### src/rtl/motor_pwm_driver.sv
// Converts 2-bit DriveA/DriveB movement codes into L298N-style H-bridge signals
// with soft-start ramping and dead time on direction reversal.
module motor_pwm_driver #(
    parameter int unsigned PERIOD       = 100,
    parameter int unsigned DUTY_SLOW    = 50,
    parameter int unsigned DUTY_FULL    = 100,
    parameter int unsigned DUTY_REV     = 60,
    parameter int unsigned RAMP_STEP    = 10,
    parameter int unsigned DEAD_PERIODS = 2
) (
    input  logic       ACLK,
    input  logic       ARESETn,
    input  logic [1:0] DriveA,
    input  logic [1:0] DriveB,
    output logic       ENA,
    output logic       IN1,
    output logic       IN2,
    output logic       ENB,
    output logic       IN3,
    output logic       IN4
);

    localparam int unsigned CW  = (PERIOD > 1) ? $clog2(PERIOD) : 1;
    localparam int unsigned DW  = $clog2(PERIOD + 1);
    localparam int unsigned XW  = DW + 1;
    localparam int unsigned DCW = (DEAD_PERIODS > 1) ? $clog2(DEAD_PERIODS) : 1;

    // Direction values double as the {INx_fwd, INx_rev} bridge pair.
    localparam logic [1:0] DIR_NONE = 2'b00;
    localparam logic [1:0] DIR_FWD  = 2'b10;
    localparam logic [1:0] DIR_REV  = 2'b01;

    typedef enum logic [1:0] {
        ST_IDLE = 2'd0,
        ST_RUN  = 2'd1,
        ST_DEAD = 2'd2
    } state_t;

    typedef struct packed {
        state_t         st;
        logic [1:0]     dir;
        logic [DW-1:0]  duty;
        logic [DCW-1:0] dead;
    } chan_t;

    logic [CW-1:0] cnt_q, cnt_n;
    chan_t         cha_q, cha_n, chb_q, chb_n;
    logic          ena_n, enb_n;

    // Per-channel boundary update: ramp up, immediate ramp down, dead time on reversal.
    function automatic chan_t chan_next(input chan_t cur, input logic [1:0] code);
        chan_t          nxt;
        logic [1:0]     tdir;
        logic [XW-1:0]  tduty;
        logic [XW-1:0]  first;
        logic [XW-1:0]  ramp;
        nxt = cur;
        case (code)
            2'b01:   begin tdir = DIR_FWD;  tduty = XW'(DUTY_SLOW); end
            2'b10:   begin tdir = DIR_FWD;  tduty = XW'(DUTY_FULL); end
            2'b11:   begin tdir = DIR_REV;  tduty = XW'(DUTY_REV);  end
            default: begin tdir = DIR_NONE; tduty = '0;             end
        endcase
        first = (XW'(RAMP_STEP) < tduty) ? XW'(RAMP_STEP) : tduty;
        ramp  = XW'(cur.duty) + XW'(RAMP_STEP);
        if (ramp > tduty) begin
            ramp = tduty;
        end
        case (cur.st)
            ST_IDLE: begin
                if (tdir != DIR_NONE) begin
                    nxt.st   = ST_RUN;
                    nxt.dir  = tdir;
                    nxt.duty = DW'(first);
                end
            end
            ST_RUN: begin
                if (tdir == DIR_NONE) begin
                    nxt = '0;
                end else if (tdir != cur.dir) begin
                    nxt.st   = ST_DEAD;
                    nxt.dir  = DIR_NONE;
                    nxt.duty = '0;
                    nxt.dead = DCW'(DEAD_PERIODS - 1);
                end else if (tduty > XW'(cur.duty)) begin
                    nxt.duty = DW'(ramp);
                end else begin
                    nxt.duty = DW'(tduty);
                end
            end
            ST_DEAD: begin
                if (tdir == DIR_NONE) begin
                    nxt = '0;
                end else if (cur.dead != '0) begin
                    nxt.dead = cur.dead - DCW'(1);
                end else begin
                    nxt.st   = ST_RUN;
                    nxt.dir  = tdir;
                    nxt.duty = DW'(first);
                end
            end
            default: nxt = '0;
        endcase
        return nxt;
    endfunction

    // Next-state: shared period counter, boundary sampling, registered output values.
    always_comb begin
        cnt_n = cnt_q + CW'(1);
        cha_n = cha_q;
        chb_n = chb_q;
        if (cnt_q == CW'(PERIOD - 1)) begin
            cnt_n = '0;
            cha_n = chan_next(cha_q, DriveA);
            chb_n = chan_next(chb_q, DriveB);
        end
        ena_n = XW'(cnt_n) < XW'(cha_n.duty);
        enb_n = XW'(cnt_n) < XW'(chb_n.duty);
    end

    always_ff @(posedge ACLK or negedge ARESETn) begin
        if (!ARESETn) begin
            cnt_q      <= '0;
            cha_q      <= '0;
            chb_q      <= '0;
            ENA        <= 1'b0;
            ENB        <= 1'b0;
            {IN1, IN2} <= DIR_NONE;
            {IN3, IN4} <= DIR_NONE;
        end else begin
            cnt_q      <= cnt_n;
            cha_q      <= cha_n;
            chb_q      <= chb_n;
            ENA        <= ena_n;
            ENB        <= enb_n;
            {IN1, IN2} <= cha_n.dir;
            {IN3, IN4} <= chb_n.dir;
        end
    end

endmodule
### config.mk
export PLATFORM = ihp-sg13g2
export DESIGN_NAME = motor_pwm_driver
export DESIGN_NICKNAME = d
export VERILOG_FILES = /design/src/rtl/motor_pwm_driver.sv
export SDC_FILE = /design/constraint.sdc
export NUM_CORES = 1
export LEC_CHECK = 0
export BUFFER_PORTS_ARGS = -buffer_cell sg13g2_buf_4
export CAP_MARGIN = 25
export CORE_MARGIN = 20
export CORE_UTILIZATION = 50
export DETAILED_ROUTE_END_ITERATION = 8
export GPL_TIMING_DRIVEN = 0
export PLACE_DENSITY_LB_ADDON = 0.15
export SKIP_LAST_GASP = 1
export SLEW_MARGIN = 20
export SYNTH_ARGS = -nofsm -noshare
export SYNTH_HDL_FRONTEND = slang
export SYNTH_SLANG_ARGS = --single-unit
### constraint.sdc
create_clock -name ACLK -period 2.7 [get_ports ACLK]
set_input_delay 0.135 -clock ACLK [delete_from_list [all_inputs] [get_ports ACLK]]
set_output_delay 0.135 -clock ACLK [all_outputs]
set_load 0.05 [all_outputs]
Word level (Yosys, flattened, before mapping)
Cells that the tools add are included.

Output and inout bits: 6. Register bits: 37.

Reduce and logical (&&, ||, !) cells: 12. Bitwise logic cells: 2. Order comparisons: 8. Add/sub/neg operators: 5. Equal/unequal tests: 19. Muxes and demuxes: 37.

Operators with widths (count): 11-bit one-hot mux with 3 select lines (2); 7-bit 2-to-1 mux (9); 12-bit 2-to-1 mux (4); 11-bit 2-to-1 mux (4); 7-bit one-hot mux with 3 select lines (2); 10-bit 2-to-1 mux (2); 7-bit by 4-bit adder with 8-bit output, second input constant (2); 8-bit by 7-bit greater-than comparator with 1-bit output (2); 8-bit greater-than comparator (2); 4-bit by 8-bit < comparator with 1-bit output, first input constant (2); 8-bit 2-to-1 mux (2); 7-bit < comparator (2); 2-bit equality test, second input constant (6); 3-bit != test, second input constant (4); 2-bit by 1-bit equality test with 1-bit output, second input constant (4); 2-bit zero test (4); 4-bit 2-to-1 mux (2); 2-bit one-hot mux with 2 select lines (2); 4-bit AND reduction (2); 7-bit by 1-bit adder with 7-bit output, second input constant (1); 7-bit equality test, second input constant (1); 1-bit one-hot mux with 3 select lines (2); 3-bit AND reduction (2); 1-bit 2-to-1 mux (4); 7 further kinds (14).

Longest topological paths before layout
Gate-level depths: netlist of run 1.

Word-level depth: 11. Mapped depth: 12. Gate-level depth less buffers: 10.

Least setup slack after synthesis of run 1
No wires, ideal clock.

Path kind: register -> register. From: register cha_q[2] in the netlist's numbering. To: register ENA. Arrival: 1.459 ns. Required time: 2.581 ns. Period minus slack after synthesis: 1.578 ns. Buffers on the path: 0. Stages on the path, launching flop included: 11. Slack: 1.122 ns. Cell sequence: dfrbpq_1 or3_2 nand3b_1 a221oi_1 a21oi_1 a221oi_1 o21ai_1 nand2_1 a21o_1 a22oi_1 or2_1.

RTL lines: from (decl) (line 47) `chan_t cha_q, cha_n, chb_q, chb_n;`; from (signal assigned) (line 132) `cha_q <= cha_n;`; to (signal assigned) (line 134) `ENA <= ena_n;`; to (decl) (line 15) `output logic ENA,`.

Worst setup path in the final report of run 1
From: register cnt_q[3]. To: register ENB.

Cells in the longest elaborated chain, start to end: 3.

RTL lines: from (decl) (line 46) `logic [CW-1:0] cnt_q, cnt_n;`; from (signal assigned) (line 131) `cnt_q <= cnt_n;`; 7-bit by 1-bit adder with 7-bit output or 7-bit equality test (tied branches) (line 109, 112); 7-bit 2-to-1 mux or 10-bit 2-to-1 mux (tied branches) (line 112) `if (cnt_q == CW'(PERIOD - 1)) begin`; 7-bit < comparator (*) (line 118) `enb_n = XW'(cnt_n) < XW'(chb_n.duty);`; net enb_n (line 48) `logic ena_n, enb_n;`; to (signal assigned) (line 135) `ENB <= enb_n;`; to (decl) (line 18) `output logic ENB,`.

The timed path passes the listed nets; every way through them passes the cells marked *. A chain may end at the register's enable or synchronous reset.

==> results of run 1 <==
report_power, final:
| group | internal [uW] | switching, uW |
|---|---|---|
| Combinational | 42.9 | 63.0 |
| Sequential | 657 | 8.21 |
| Clock | 130 | 124 |
worst max path at each step:
stage / slack [ps] / to / from / cells past startpoint
floorplan: 1120 / ENA / cha_q[2] / 10
global placement: 830 / ENB / cnt_q[3] / 10
detailed placement: 650 / ENB / cnt_q[3] / 11
CTS: 640 / ENB / cnt_q[3] / 11
global route: 500 / ENB / cnt_q[3] / 11
finish: 640 / ENB / cnt_q[3] / 11
area by class of cell:
| type | instances | area [sq um] | area share |
|---|---|---|---|
| buffer | 13 | 118 | 0.0237 |
| clock buffer | 9 | 131 | 0.0263 |
| clock inverter | 7 | 38.1 | 0.00766 |
| inverter | 22 | 120 | 0.0241 |
| multi-input combinational | 271 | 2650 | 0.534 |
| sequential | 33 | 1620 | 0.325 |
| timing repair buffer | 30 | 298 | 0.0598 |
through the flow:
stage	utilization	worst slack, ps
floorplan	-	1120
global placement	0.544	832
detailed placement	0.560	650
CTS	0.580	640
global route	0.580	499
finish	0.580	638
state kept, by name, summed over array words and instances, names as in the netlist:
name,count
cha_q,11
chb_q,11
cnt_q,7
ENA,1
ENB,1
IN1,1
IN3,1
cells in the mapped netlist:
cell type	n
sg13g2_xor2_1	3
sg13g2_nor2b_1	15
sg13g2_a21o_1	11
sg13g2_nand2_1	39
sg13g2_buf_2	5
sg13g2_inv_1	22
sg13g2_or2_1	8
sg13g2_buf_4	2
sg13g2_xnor2_1	3
sg13g2_nand3b_1	7
sg13g2_or3_1	6
sg13g2_nor4_1	1
sg13g2_o21ai_1	36
sg13g2_nand3_1	14
sg13g2_and2_1	8
sg13g2_a221oi_1	15
sg13g2_nor2_2	2
sg13g2_and3_1	6
sg13g2_nand2b_1	14
sg13g2_or4_1	1
sg13g2_nor3_1	17
sg13g2_nor2_1	18
sg13g2_and4_1	3
sg13g2_dfrbpq_1	33
sg13g2_a21oi_1	27
sg13g2_a22oi_1	12
sg13g2_buf_1	6
sg13g2_mux2_1	2
sg13g2_nand4_1	2
sg13g2_or3_2	1
worst reg2reg max path: cells and delay by family, from the launching register on:
kind / cells / stage delay, ps
AO/OA/AOI/OAI: 5 / 860
buffers and inverters: 2 / 240
flip-flops: 1 / 220
AND/OR/NAND/NOR: 4 / 630
metal layers:
layer | GRT usage | vias up | wire length, microns
Metal4 | 0 | 0 | 319
Metal5 | 0 | - | 0
Metal1 | - | 1329 | -
Metal3 | 0.115 | 58 | 4140
Metal2 | 0.176 | 1175 | 4420
logic make-up (layout without fill, tap and decap cells):
group,after synthesis,after routing,share of synthesized area
AO/OA/AOI/OAI,101,101,0.235
buffers and inverters,35,81,0.0527
multiplexers,2,2,0.00805
AND/OR/NAND/NOR,162,162,0.326
flip-flops,33,33,0.359
XOR/XNOR,6,6,0.0193
==> run summary, run 1 <==
OUTCOME
---------------------------------------------------------------------------------
Run status ......................................................... finished, final reports clean

WORST SETUP PATH
---------------------------------------------------------------------------------
Critical setup path kind ........................................... flip-flop to flip-flop
Endpoint class of the critical path ................................    flip-flop
Slowest library cell on the worst path ............................. sg13g2_nor2_1
Critical register-to-register path startpoint ......................     cnt_q[3]
Crit path cell chain ............................................... nor2_1 -> and3_1 -> buf_2 -> buf_1 -> o21ai_1 -> o21ai_1 -> a21oi_1 -> a221oi_1 -> a22oi_1 -> nor3_1 -> nor3_1
Number of buffer and inverter instances along the worst setup path .            2
Kind of cell adding the most delay to the critical path ............ compound AO/OA/AOI/OAI gates
FF-to-FF path depth ................................................           11
Required @ worst endpoint ..........................................      2810 ps
Critical R2R Capture ...............................................          ENB
Slack of the worst reg-to-reg path .................................       640 ps
Worst EP arrival ...................................................      2170 ps
Worst path max stage delay .........................................       250 ps
Startpoint type of the worst setup path ............................    flip-flop
Critical path fanouts, max .........................................            8

JOB
---------------------------------------------------------------------------------
Max-cap violations .................................................            0

PLACED DESIGN
---------------------------------------------------------------------------------
Routability-driven placement congestion ratio ......................        0.463
Detail Placement HPWL ..............................................      6.83 mm
Placed cell area ...................................................   4810 sq um
Input/output buffers ...............................................           11
Instance count after placement with tap cells included .............          369

CTS
---------------------------------------------------------------------------------
Hold-fix buffers at CTS ............................................            0
TritonCTS sink count ...............................................           33
Clock tree from TritonCTS ..........................................         done
Worst-Skew Late Latency ............................................       230 ps
Clock-pin slew on the worst setup and hold paths ...................        40 ps
Number of buffers on the longest clock path ........................            2
Setup repair bufs after CTS ........................................            0
Resized Gates After CTS ............................................            0
CTS Buf Count ......................................................            9
Count of H-tree levels built during CTS ............................            3
Clock tree root driver cell ........................................ sg13g2_buf_4

PWR
---------------------------------------------------------------------------------
Maximum ir drop on the vdd rail ....................................      1.98 mV
Total power per unit cell area .....................................  206 nW/um^2
Pleak ..............................................................     0.244 uW
Overall power after layout .........................................      1020 uW

TIMING
---------------------------------------------------------------------------------
Worst slew pin tran ................................................       403 ps
Headroom to the max-slew limit .....................................        0.839
Number of failing setup endpoints in the final timing report .......            0
Setup repair after global routing missed its margin ................        false
Final TNS setup ....................................................         0 ps
Final worst path period share ......................................        0.764
Maximum achievable frequency .......................................    0.485 GHz
Total count of hold-check failures in the final report .............            0
Number of max-slew violations in the final report ..................            0
Minimum hold slack .................................................       164 ps
Pins over their fanout limit .......................................            0
Crit path time final ...............................................      2060 ps
Final clock skew ...................................................      6.92 ps

SYNTH
---------------------------------------------------------------------------------
Sequential fraction of the synthesis area ..........................        0.359
Number of cells produced by synthesis ..............................          339
Syn nets ...........................................................          345
Yosys reg bits .....................................................           33
Post-synthesis area per instance ...................................   13.3 sq um
Largest cells by area after synthesis .............................. sg13g2_dfrbpq_1 36%, sg13g2_o21ai_1 7.2%, sg13g2_nand2_1 6.3%
Post-synth top area share ..........................................        0.359
Synth area leader .................................................. sg13g2_dfrbpq_1
Distinct cell type count of the synthesized netlist ................           30
Syn Std Cell Area ..................................................   4510 sq um
Synth warn .........................................................            1

FINISH
---------------------------------------------------------------------------------
Synth-to-layout area growth ........................................        10.3%
Number of fillers in the final layout ..............................          500
Layout net count ...................................................          386
Most common cell after layout, fill and taps aside ................. sg13g2_nand2_1
Fraction of final layout cells sized beyond drive strength 1 .......       0.0779
Number of diodes added for antenna fixing ..........................            0
Final Instance Count excl. Fillers .................................          385
Commonest cells after routing, fill and taps aside ................. 39 x sg13g2_nand2_1, 36 x sg13g2_o21ai_1, 33 x sg13g2_dfrbpq_1
Post-route cell area ...............................................   4980 sq um

DIE
---------------------------------------------------------------------------------
Area inside the core boundary ......................................   8580 sq um
Horizontal die dimension ...........................................  135 microns
Number of ports placed on the die boundary .........................           12
Die Area ........................................................... 18,200 sq um
Std cell rows ......................................................           24
Starting density of the core .......................................        0.526
Vertical extent of the die .........................................  135 microns
Tap Count ..........................................................            0

WORST HOLD PATH
---------------------------------------------------------------------------------
Depth of the worst hold-timing path ................................            4
Beginning of the worst hold path ...................................    DriveB[0]
Worst Hold End .....................................................     chb_q[8]
Type of the tightest min-delay check ............................... primary input to flip-flop

ROUTE
---------------------------------------------------------------------------------
Via/cell ratio .....................................................         6.65
Drt pass-1 iters ...................................................            4
Average routed wire per standard cell .............................. 23.1 microns
# DRC ..............................................................            0
Violation count after the first detailed-routing iteration .........          244
Wire length reported by the detailed router ........................      8.88 mm
Residual antenna-violating net count after detailed routing ........            0
Via Count ..........................................................        2,562

GLOBAL ROUTE
---------------------------------------------------------------------------------
Leftover overflow at the end of global routing .....................            0
Number of global-route vias before repair ..........................        2,486
Pin count of the biggest net entering global routing ...............            9
Global-route wire length before repair .............................      14.6 mm
Overall track demand over capacity in global routing ...............       0.0710
Number of antenna violations at the first check in global routing ..            0

Note: power is estimated with default switching activity, not from simulation.
==> run 2, diff against run 1 <==
clock period = 2 ns   (was 2.7 ns; I/O delays follow)
==> run summary, run 2 (synthesized netlist as in run 1, its figures left out) <==
OUTCOME
--------------------------------------------------------------------------------
Run status ........................................................ finished, final reports clean

TIMING
--------------------------------------------------------------------------------
Maximum achievable frequency ......................................    0.519 GHz
Final worst path period share .....................................        0.964
Total count of hold-check failures in the final report ............            0
Headroom to the max-slew limit ....................................        0.861
Number of failing setup endpoints in the final timing report ......            0
Worst slew pin tran ...............................................       350 ps
Minimum hold slack ................................................       129 ps
Pins over their fanout limit ......................................            0
Final clock skew ..................................................      5.47 ps
Number of max-slew violations in the final report .................            0
Crit path time final ..............................................      1930 ps

CTS
--------------------------------------------------------------------------------
Count of H-tree levels built during CTS ...........................            3
Clock-pin slew on the worst setup and hold paths ..................        40 ps
CTS Buf Count .....................................................            9
Hold-fix buffers at CTS ...........................................            0
Number of buffers on the longest clock path .......................            2
Clock tree root driver cell ....................................... sg13g2_buf_4
TritonCTS sink count ..............................................           33
Clock tree from TritonCTS .........................................         done
Worst-Skew Late Latency ...........................................       230 ps

ROUTE
--------------------------------------------------------------------------------
Via Count .........................................................        2,602
Wire length reported by the detailed router .......................      8.99 mm
# DRC .............................................................            0
Drt pass-1 iters ..................................................            4
Residual antenna-violating net count after detailed routing .......            0
Via/cell ratio ....................................................         6.62
Average routed wire per standard cell ............................. 22.9 microns
Violation count after the first detailed-routing iteration ........          220

DIE
--------------------------------------------------------------------------------
Horizontal die dimension ..........................................  135 microns
Die Area .......................................................... 18,200 sq um
Std cell rows .....................................................           24
Vertical extent of the die ........................................  135 microns
Number of ports placed on the die boundary ........................           12
Tap Count .........................................................            0
Area inside the core boundary .....................................   8580 sq um
Starting density of the core ......................................        0.526

PLACED DESIGN
--------------------------------------------------------------------------------
Instance count after placement with tap cells included ............          369
Routability-driven placement congestion ratio .....................        0.463
Input/output buffers ..............................................           11
Detail Placement HPWL .............................................      6.83 mm

WORST HOLD PATH
--------------------------------------------------------------------------------
Beginning of the worst hold path ..................................    DriveB[0]
Type of the tightest min-delay check .............................. primary input to flip-flop

GLOBAL ROUTE
--------------------------------------------------------------------------------
Global-route wire length before repair ............................      14.6 mm
Leftover overflow at the end of global routing ....................            0
Number of antenna violations at the first check in global routing .            0
Overall track demand over capacity in global routing ..............       0.0710
Number of global-route vias before repair .........................        2,500
Pin count of the biggest net entering global routing ..............            9

PWR
--------------------------------------------------------------------------------
Pleak .............................................................     0.240 uW
Overall power after layout ........................................      1380 uW
Maximum ir drop on the vdd rail ...................................      3.72 mV
Total power per unit cell area ....................................  274 nW/um^2

FINISH
--------------------------------------------------------------------------------
Number of fillers in the final layout .............................          495
Final core occ ....................................................        0.589
Synth-to-layout area growth .......................................        12.0%
Layout net count ..................................................          394
Most common cell after layout, fill and taps aside ................ sg13g2_nand2_1
Final Instance Count excl. Fillers ................................          393
Registers with the highest flip-flop counts ....................... cha_q (11), chb_q (11), cnt_q (7)
Number of diodes added for antenna fixing .........................            0
Commonest cells after routing, fill and taps aside ................ 39 x sg13g2_nand2_1, 36 x sg13g2_o21ai_1, 33 x sg13g2_dfrbpq_1
Fraction of final layout cells sized beyond drive strength 1 ......       0.0916

WORST SETUP PATH
--------------------------------------------------------------------------------
Critical path fanouts, max ........................................            8
Worst EP arrival ..................................................      2040 ps
Critical setup path kind .......................................... flip-flop to flip-flop
Required @ worst endpoint .........................................      2110 ps
Endpoint class of the critical path ...............................    flip-flop
Critical register-to-register path startpoint .....................     cnt_q[5]
Startpoint type of the worst setup path ...........................    flip-flop
Setup crit start ..................................................     cnt_q[5]

JOB
--------------------------------------------------------------------------------
Max-cap violations ................................................            0

## run 2: changes by cell type in the layout (fill, tap and decap cells not counted)
cell	before	now
sg13g2_a21oi_2	0	1
sg13g2_buf_2	5	9
sg13g2_nor2_1	18	17
sg13g2_a21oi_1	27	26
sg13g2_buf_1	25	29
sg13g2_nor2_2	2	3
## run 2: final timing paths
kind / endpoint / slack [ps] / cells past startpoint
max: ENB / 70 / 13
min: chb_q[8] / 130 / 4
max reg2reg: ENB / 70 / 13
min reg2reg: cnt_q[0] / 330 / 1
max in group asynchronous: chb_q[5] / 1130 / 4
min in group asynchronous: cha_q[2] / 290 / 2
## run 2: per-layer routing
layer / vias to the layer above / track usage / wire length [microns]
Metal5: - / 0 / 0
Metal4: 0 / 0 / 375
Metal3: 81 / 0.115 / 4140
Metal2: 1178 / 0.176 / 4470
Metal1: 1343 / - / -
## run 2: stage by stage
| stage | instance area, sq um | setup slack [ps] | TNS, ps |
|---|---|---|---|
| 4_1_cts | 5000 | 49.1 | 0 |
| 2_1_floorplan | 4510 | 422 | 0 |
| 3_5_place_dp | 4810 | -49.9 | -49.9 |
| 5_1_grt | 5050 | -6.51 | -6.51 |
| 6_report | 5050 | 71.6 | 0 |
| 3_3_place_gp | 4670 | 132 | 0 |
## run 2: area by class of cell
type,count,area (sq um),share of cell area
plain buffers,13,118,0.0234
clock inverters,7,38.1,0.00755
repair buffers,38,363,0.0719
flip-flops and latches,33,1620,0.320
clock buffers,9,131,0.0259
multi-input cells,271,2660,0.527
inverters,22,120,0.0237
## run 2: worst max-delay path: stages (launching register included)
cell and delay, ps:
sg13g2_dfrbpq_1 200, sg13g2_and3_1 130, sg13g2_buf_1 150, sg13g2_and3_1 140, sg13g2_buf_2 80, sg13g2_buf_2 120
sg13g2_o21ai_1 120, sg13g2_buf_1 100, sg13g2_o21ai_1 180, sg13g2_a21oi_1 110, sg13g2_a221oi_1 150, sg13g2_a22oi_1 120
sg13g2_nor3_1 130, sg13g2_nor3_1 70
## run 2: what timing repair did
item | CTS | global route
resized for setup | 0 | 4
endpoints found under the setup margin | 1 | 2
pin swaps | 0 | 2
setup buffers | 3 | 5
endpoints found under the hold margin | 0 | 0
## run 2: report_power, final
group	total, uW	internal, uW	switching [uW]
Clock	341	175	166
Combinational	146	59.9	86.2
Sequential	898	886	11.2
Total	1380	1120	263
==> run 3, diff against run 2 <==
clock period = 1.9 ns   (was 2 ns; I/O delays follow)
==> run summary, run 3 (synthesized netlist as in run 1, its figures left out) <==
DIE
--------------------------------------------------------------------------------
Die Area .......................................................... 18,200 sq um
Vertical extent of the die ........................................  135 microns
Std cell rows .....................................................           24
Starting density of the core ......................................        0.526
Area inside the core boundary .....................................   8580 sq um
Horizontal die dimension ..........................................  135 microns
Number of ports placed on the die boundary ........................           12
Tap Count .........................................................            0

ROUTE
--------------------------------------------------------------------------------
Violation count after the first detailed-routing iteration ........          225
Via/cell ratio ....................................................         6.59
Drt pass-1 iters ..................................................            6
Average routed wire per standard cell ............................. 22.8 microns
Wire length reported by the detailed router .......................      9.03 mm
# DRC .............................................................            0
Residual antenna-violating net count after detailed routing .......            0
Via Count .........................................................        2,611

PWR
--------------------------------------------------------------------------------
Overall power after layout ........................................      1460 uW
Total power per unit cell area ....................................  287 nW/um^2
Pleak .............................................................     0.239 uW
Maximum ir drop on the vdd rail ...................................      3.93 mV

FINISH
--------------------------------------------------------------------------------
Commonest cells after routing, fill and taps aside ................ 39 x sg13g2_nand2_1, 36 x sg13g2_o21ai_1, 31 x sg13g2_dfrbpq_1, 31 x sg13g2_buf_1, 29 x sg13g2_inv_1
Registers with the highest flip-flop counts ....................... cha_q (11), chb_q (11), cnt_q (7)
Multi-input gate area in the final layout .........................   2670 sq um
Most common cell after layout, fill and taps aside ................ sg13g2_nand2_1
Number of fillers in the final layout .............................          492
Sequential cell area ..............................................   1620 sq um
Number of diodes added for antenna fixing .........................            0
Layout net count ..................................................          397
Synth-to-layout area growth .......................................        12.7%
Fraction of final layout cells sized beyond drive strength 1 ......        0.101
Final Instance Count excl. Fillers ................................          396

TIMING
--------------------------------------------------------------------------------
Maximum achievable frequency ......................................    0.538 GHz
Final clock skew ..................................................      5.59 ps
Total count of hold-check failures in the final report ............            0
Worst slew pin tran ...............................................       361 ps
Number of max-slew violations in the final report .................            0
Crit path time final ..............................................      1860 ps
Pins over their fanout limit ......................................            0
Headroom to the max-slew limit ....................................        0.856
Number of failing setup endpoints in the final timing report ......            0
Setup repair after global routing missed its margin ...............         true
Final worst path period share .....................................        0.979

WORST SETUP PATH
--------------------------------------------------------------------------------
Critical path fanouts, max ........................................            8
Slack of the worst reg-to-reg path ................................        40 ps
Critical setup path kind .......................................... flip-flop to flip-flop
Startpoint type of the worst setup path ...........................    flip-flop
Endpoint class of the critical path ...............................    flip-flop
Required @ worst endpoint .........................................      2010 ps
Worst EP arrival ..................................................      1970 ps

CTS
--------------------------------------------------------------------------------
TritonCTS sink count ..............................................           33
CTS Buf Count .....................................................            9
Clock tree root driver cell ....................................... sg13g2_buf_4
Clock tree from TritonCTS .........................................         done
Clock-pin slew on the worst setup and hold paths ..................        40 ps
Count of H-tree levels built during CTS ...........................            3
Worst-Skew Late Latency ...........................................       230 ps
Number of buffers on the longest clock path .......................            2

OUTCOME
--------------------------------------------------------------------------------
Run status ........................................................ finished, final reports clean

PLACED DESIGN
--------------------------------------------------------------------------------
Routability-driven placement congestion ratio .....................        0.463
Detail Placement HPWL .............................................      6.83 mm
Instance count after placement with tap cells included ............          369
Input/output buffers ..............................................           11

GLOBAL ROUTE
--------------------------------------------------------------------------------
Pin count of the biggest net entering global routing ..............            9
Number of antenna violations at the first check in global routing .            0
Leftover overflow at the end of global routing ....................            0
Overall track demand over capacity in global routing ..............       0.0711
Number of global-route vias before repair .........................        2,508
Global-route wire length before repair ............................      14.7 mm

WORST HOLD PATH
--------------------------------------------------------------------------------
Type of the tightest min-delay check .............................. primary input to flip-flop

JOB
--------------------------------------------------------------------------------
Max-cap violations ................................................            0

run 3: changes by cell type in the layout (fill, tap and decap cells not counted):
cell             before  now
sg13g2_buf_2          9   10
sg13g2_dfrbpq_2       0    2
sg13g2_dfrbpq_1      33   31
sg13g2_nor2b_1       15   14
sg13g2_buf_1         29   31
sg13g2_nor2b_2        0    1
run 3: final timing paths:
path | endpoint | from | cells past startpoint
worst max register to register | ENB | cnt_q[5] | 12
worst min register to register | cnt_q[0] | cnt_q[0] | 1
min in group asynchronous | cha_q[2] | ARESETn | 2
worst max-delay path | ENB | cnt_q[5] | 12
worst min-delay path | chb_q[8] | DriveB[0] | 4
max in group asynchronous | ENB | ARESETn | 4
run 3: power breakdown:
group	switching, uW	internal (uW)	total, uW
Combinational	90.4	63.0	153
Clock	176	184	361
Sequential	11.9	934	945
Total	279	1180	1460
run 3: repair_timing:
| item | in CTS | in global routing |
|---|---|---|
| setup buffers | 5 | 7 |
| hold buffers | 0 | 0 |
| pin swaps | 1 | 3 |
| resized for setup | 0 | 8 |
| endpoints found under the setup margin | 2 | 3 |
run 3: critical path, stage by stage, from the launching register on:
cell,delay (ps)
sg13g2_dfrbpq_1,210
sg13g2_and3_1,230
sg13g2_and3_1,150
sg13g2_buf_2,80
sg13g2_buf_2,120
sg13g2_o21ai_1,120
sg13g2_buf_1,100
sg13g2_o21ai_1,180
sg13g2_a21oi_1,110
sg13g2_a221oi_1,150
sg13g2_a22oi_1,120
sg13g2_nor3_1,120
sg13g2_nor3_1,60
run 3: per-stage QoR:
stage | setup WS, ps | hold slack, ps | instance area [sq um] | TNS [ps] | utilization
floorplan | 322 | 192 | 4510 | 0 | -
global placement | 32.5 | 311 | 4670 | 0 | 0.544
detailed placement | -150 | 325 | 4810 | -176 | 0.560
CTS | -42.4 | 108 | 5020 | -42.4 | 0.585
global route | -61.8 | 111 | 5080 | -61.8 | 0.592
finish | 40.6 | 122 | 5080 | 0 | 0.592
run 3: routing by layer:
layer   GRT usage  wire length (microns)  share of wire  vias to the layer above
Metal2      0.176                   4430           0.49                     1194
Metal5          0                     28         0.0031                        -
Metal4          0                    401          0.044                        2
Metal1          -                      -              -                     1348
Metal3      0.116                   4170           0.46                       67
run 3: area by class of cell:
type / count / share of cell area
Multi-Input combinational cell: 271 / 0.525
Clock buffer: 9 / 0.0257
Timing Repair Buffer: 42 / 0.0775
Buffer: 12 / 0.0218
Inverter: 22 / 0.0236
Clock inverter: 7 / 0.00750
Sequential cell: 33 / 0.319
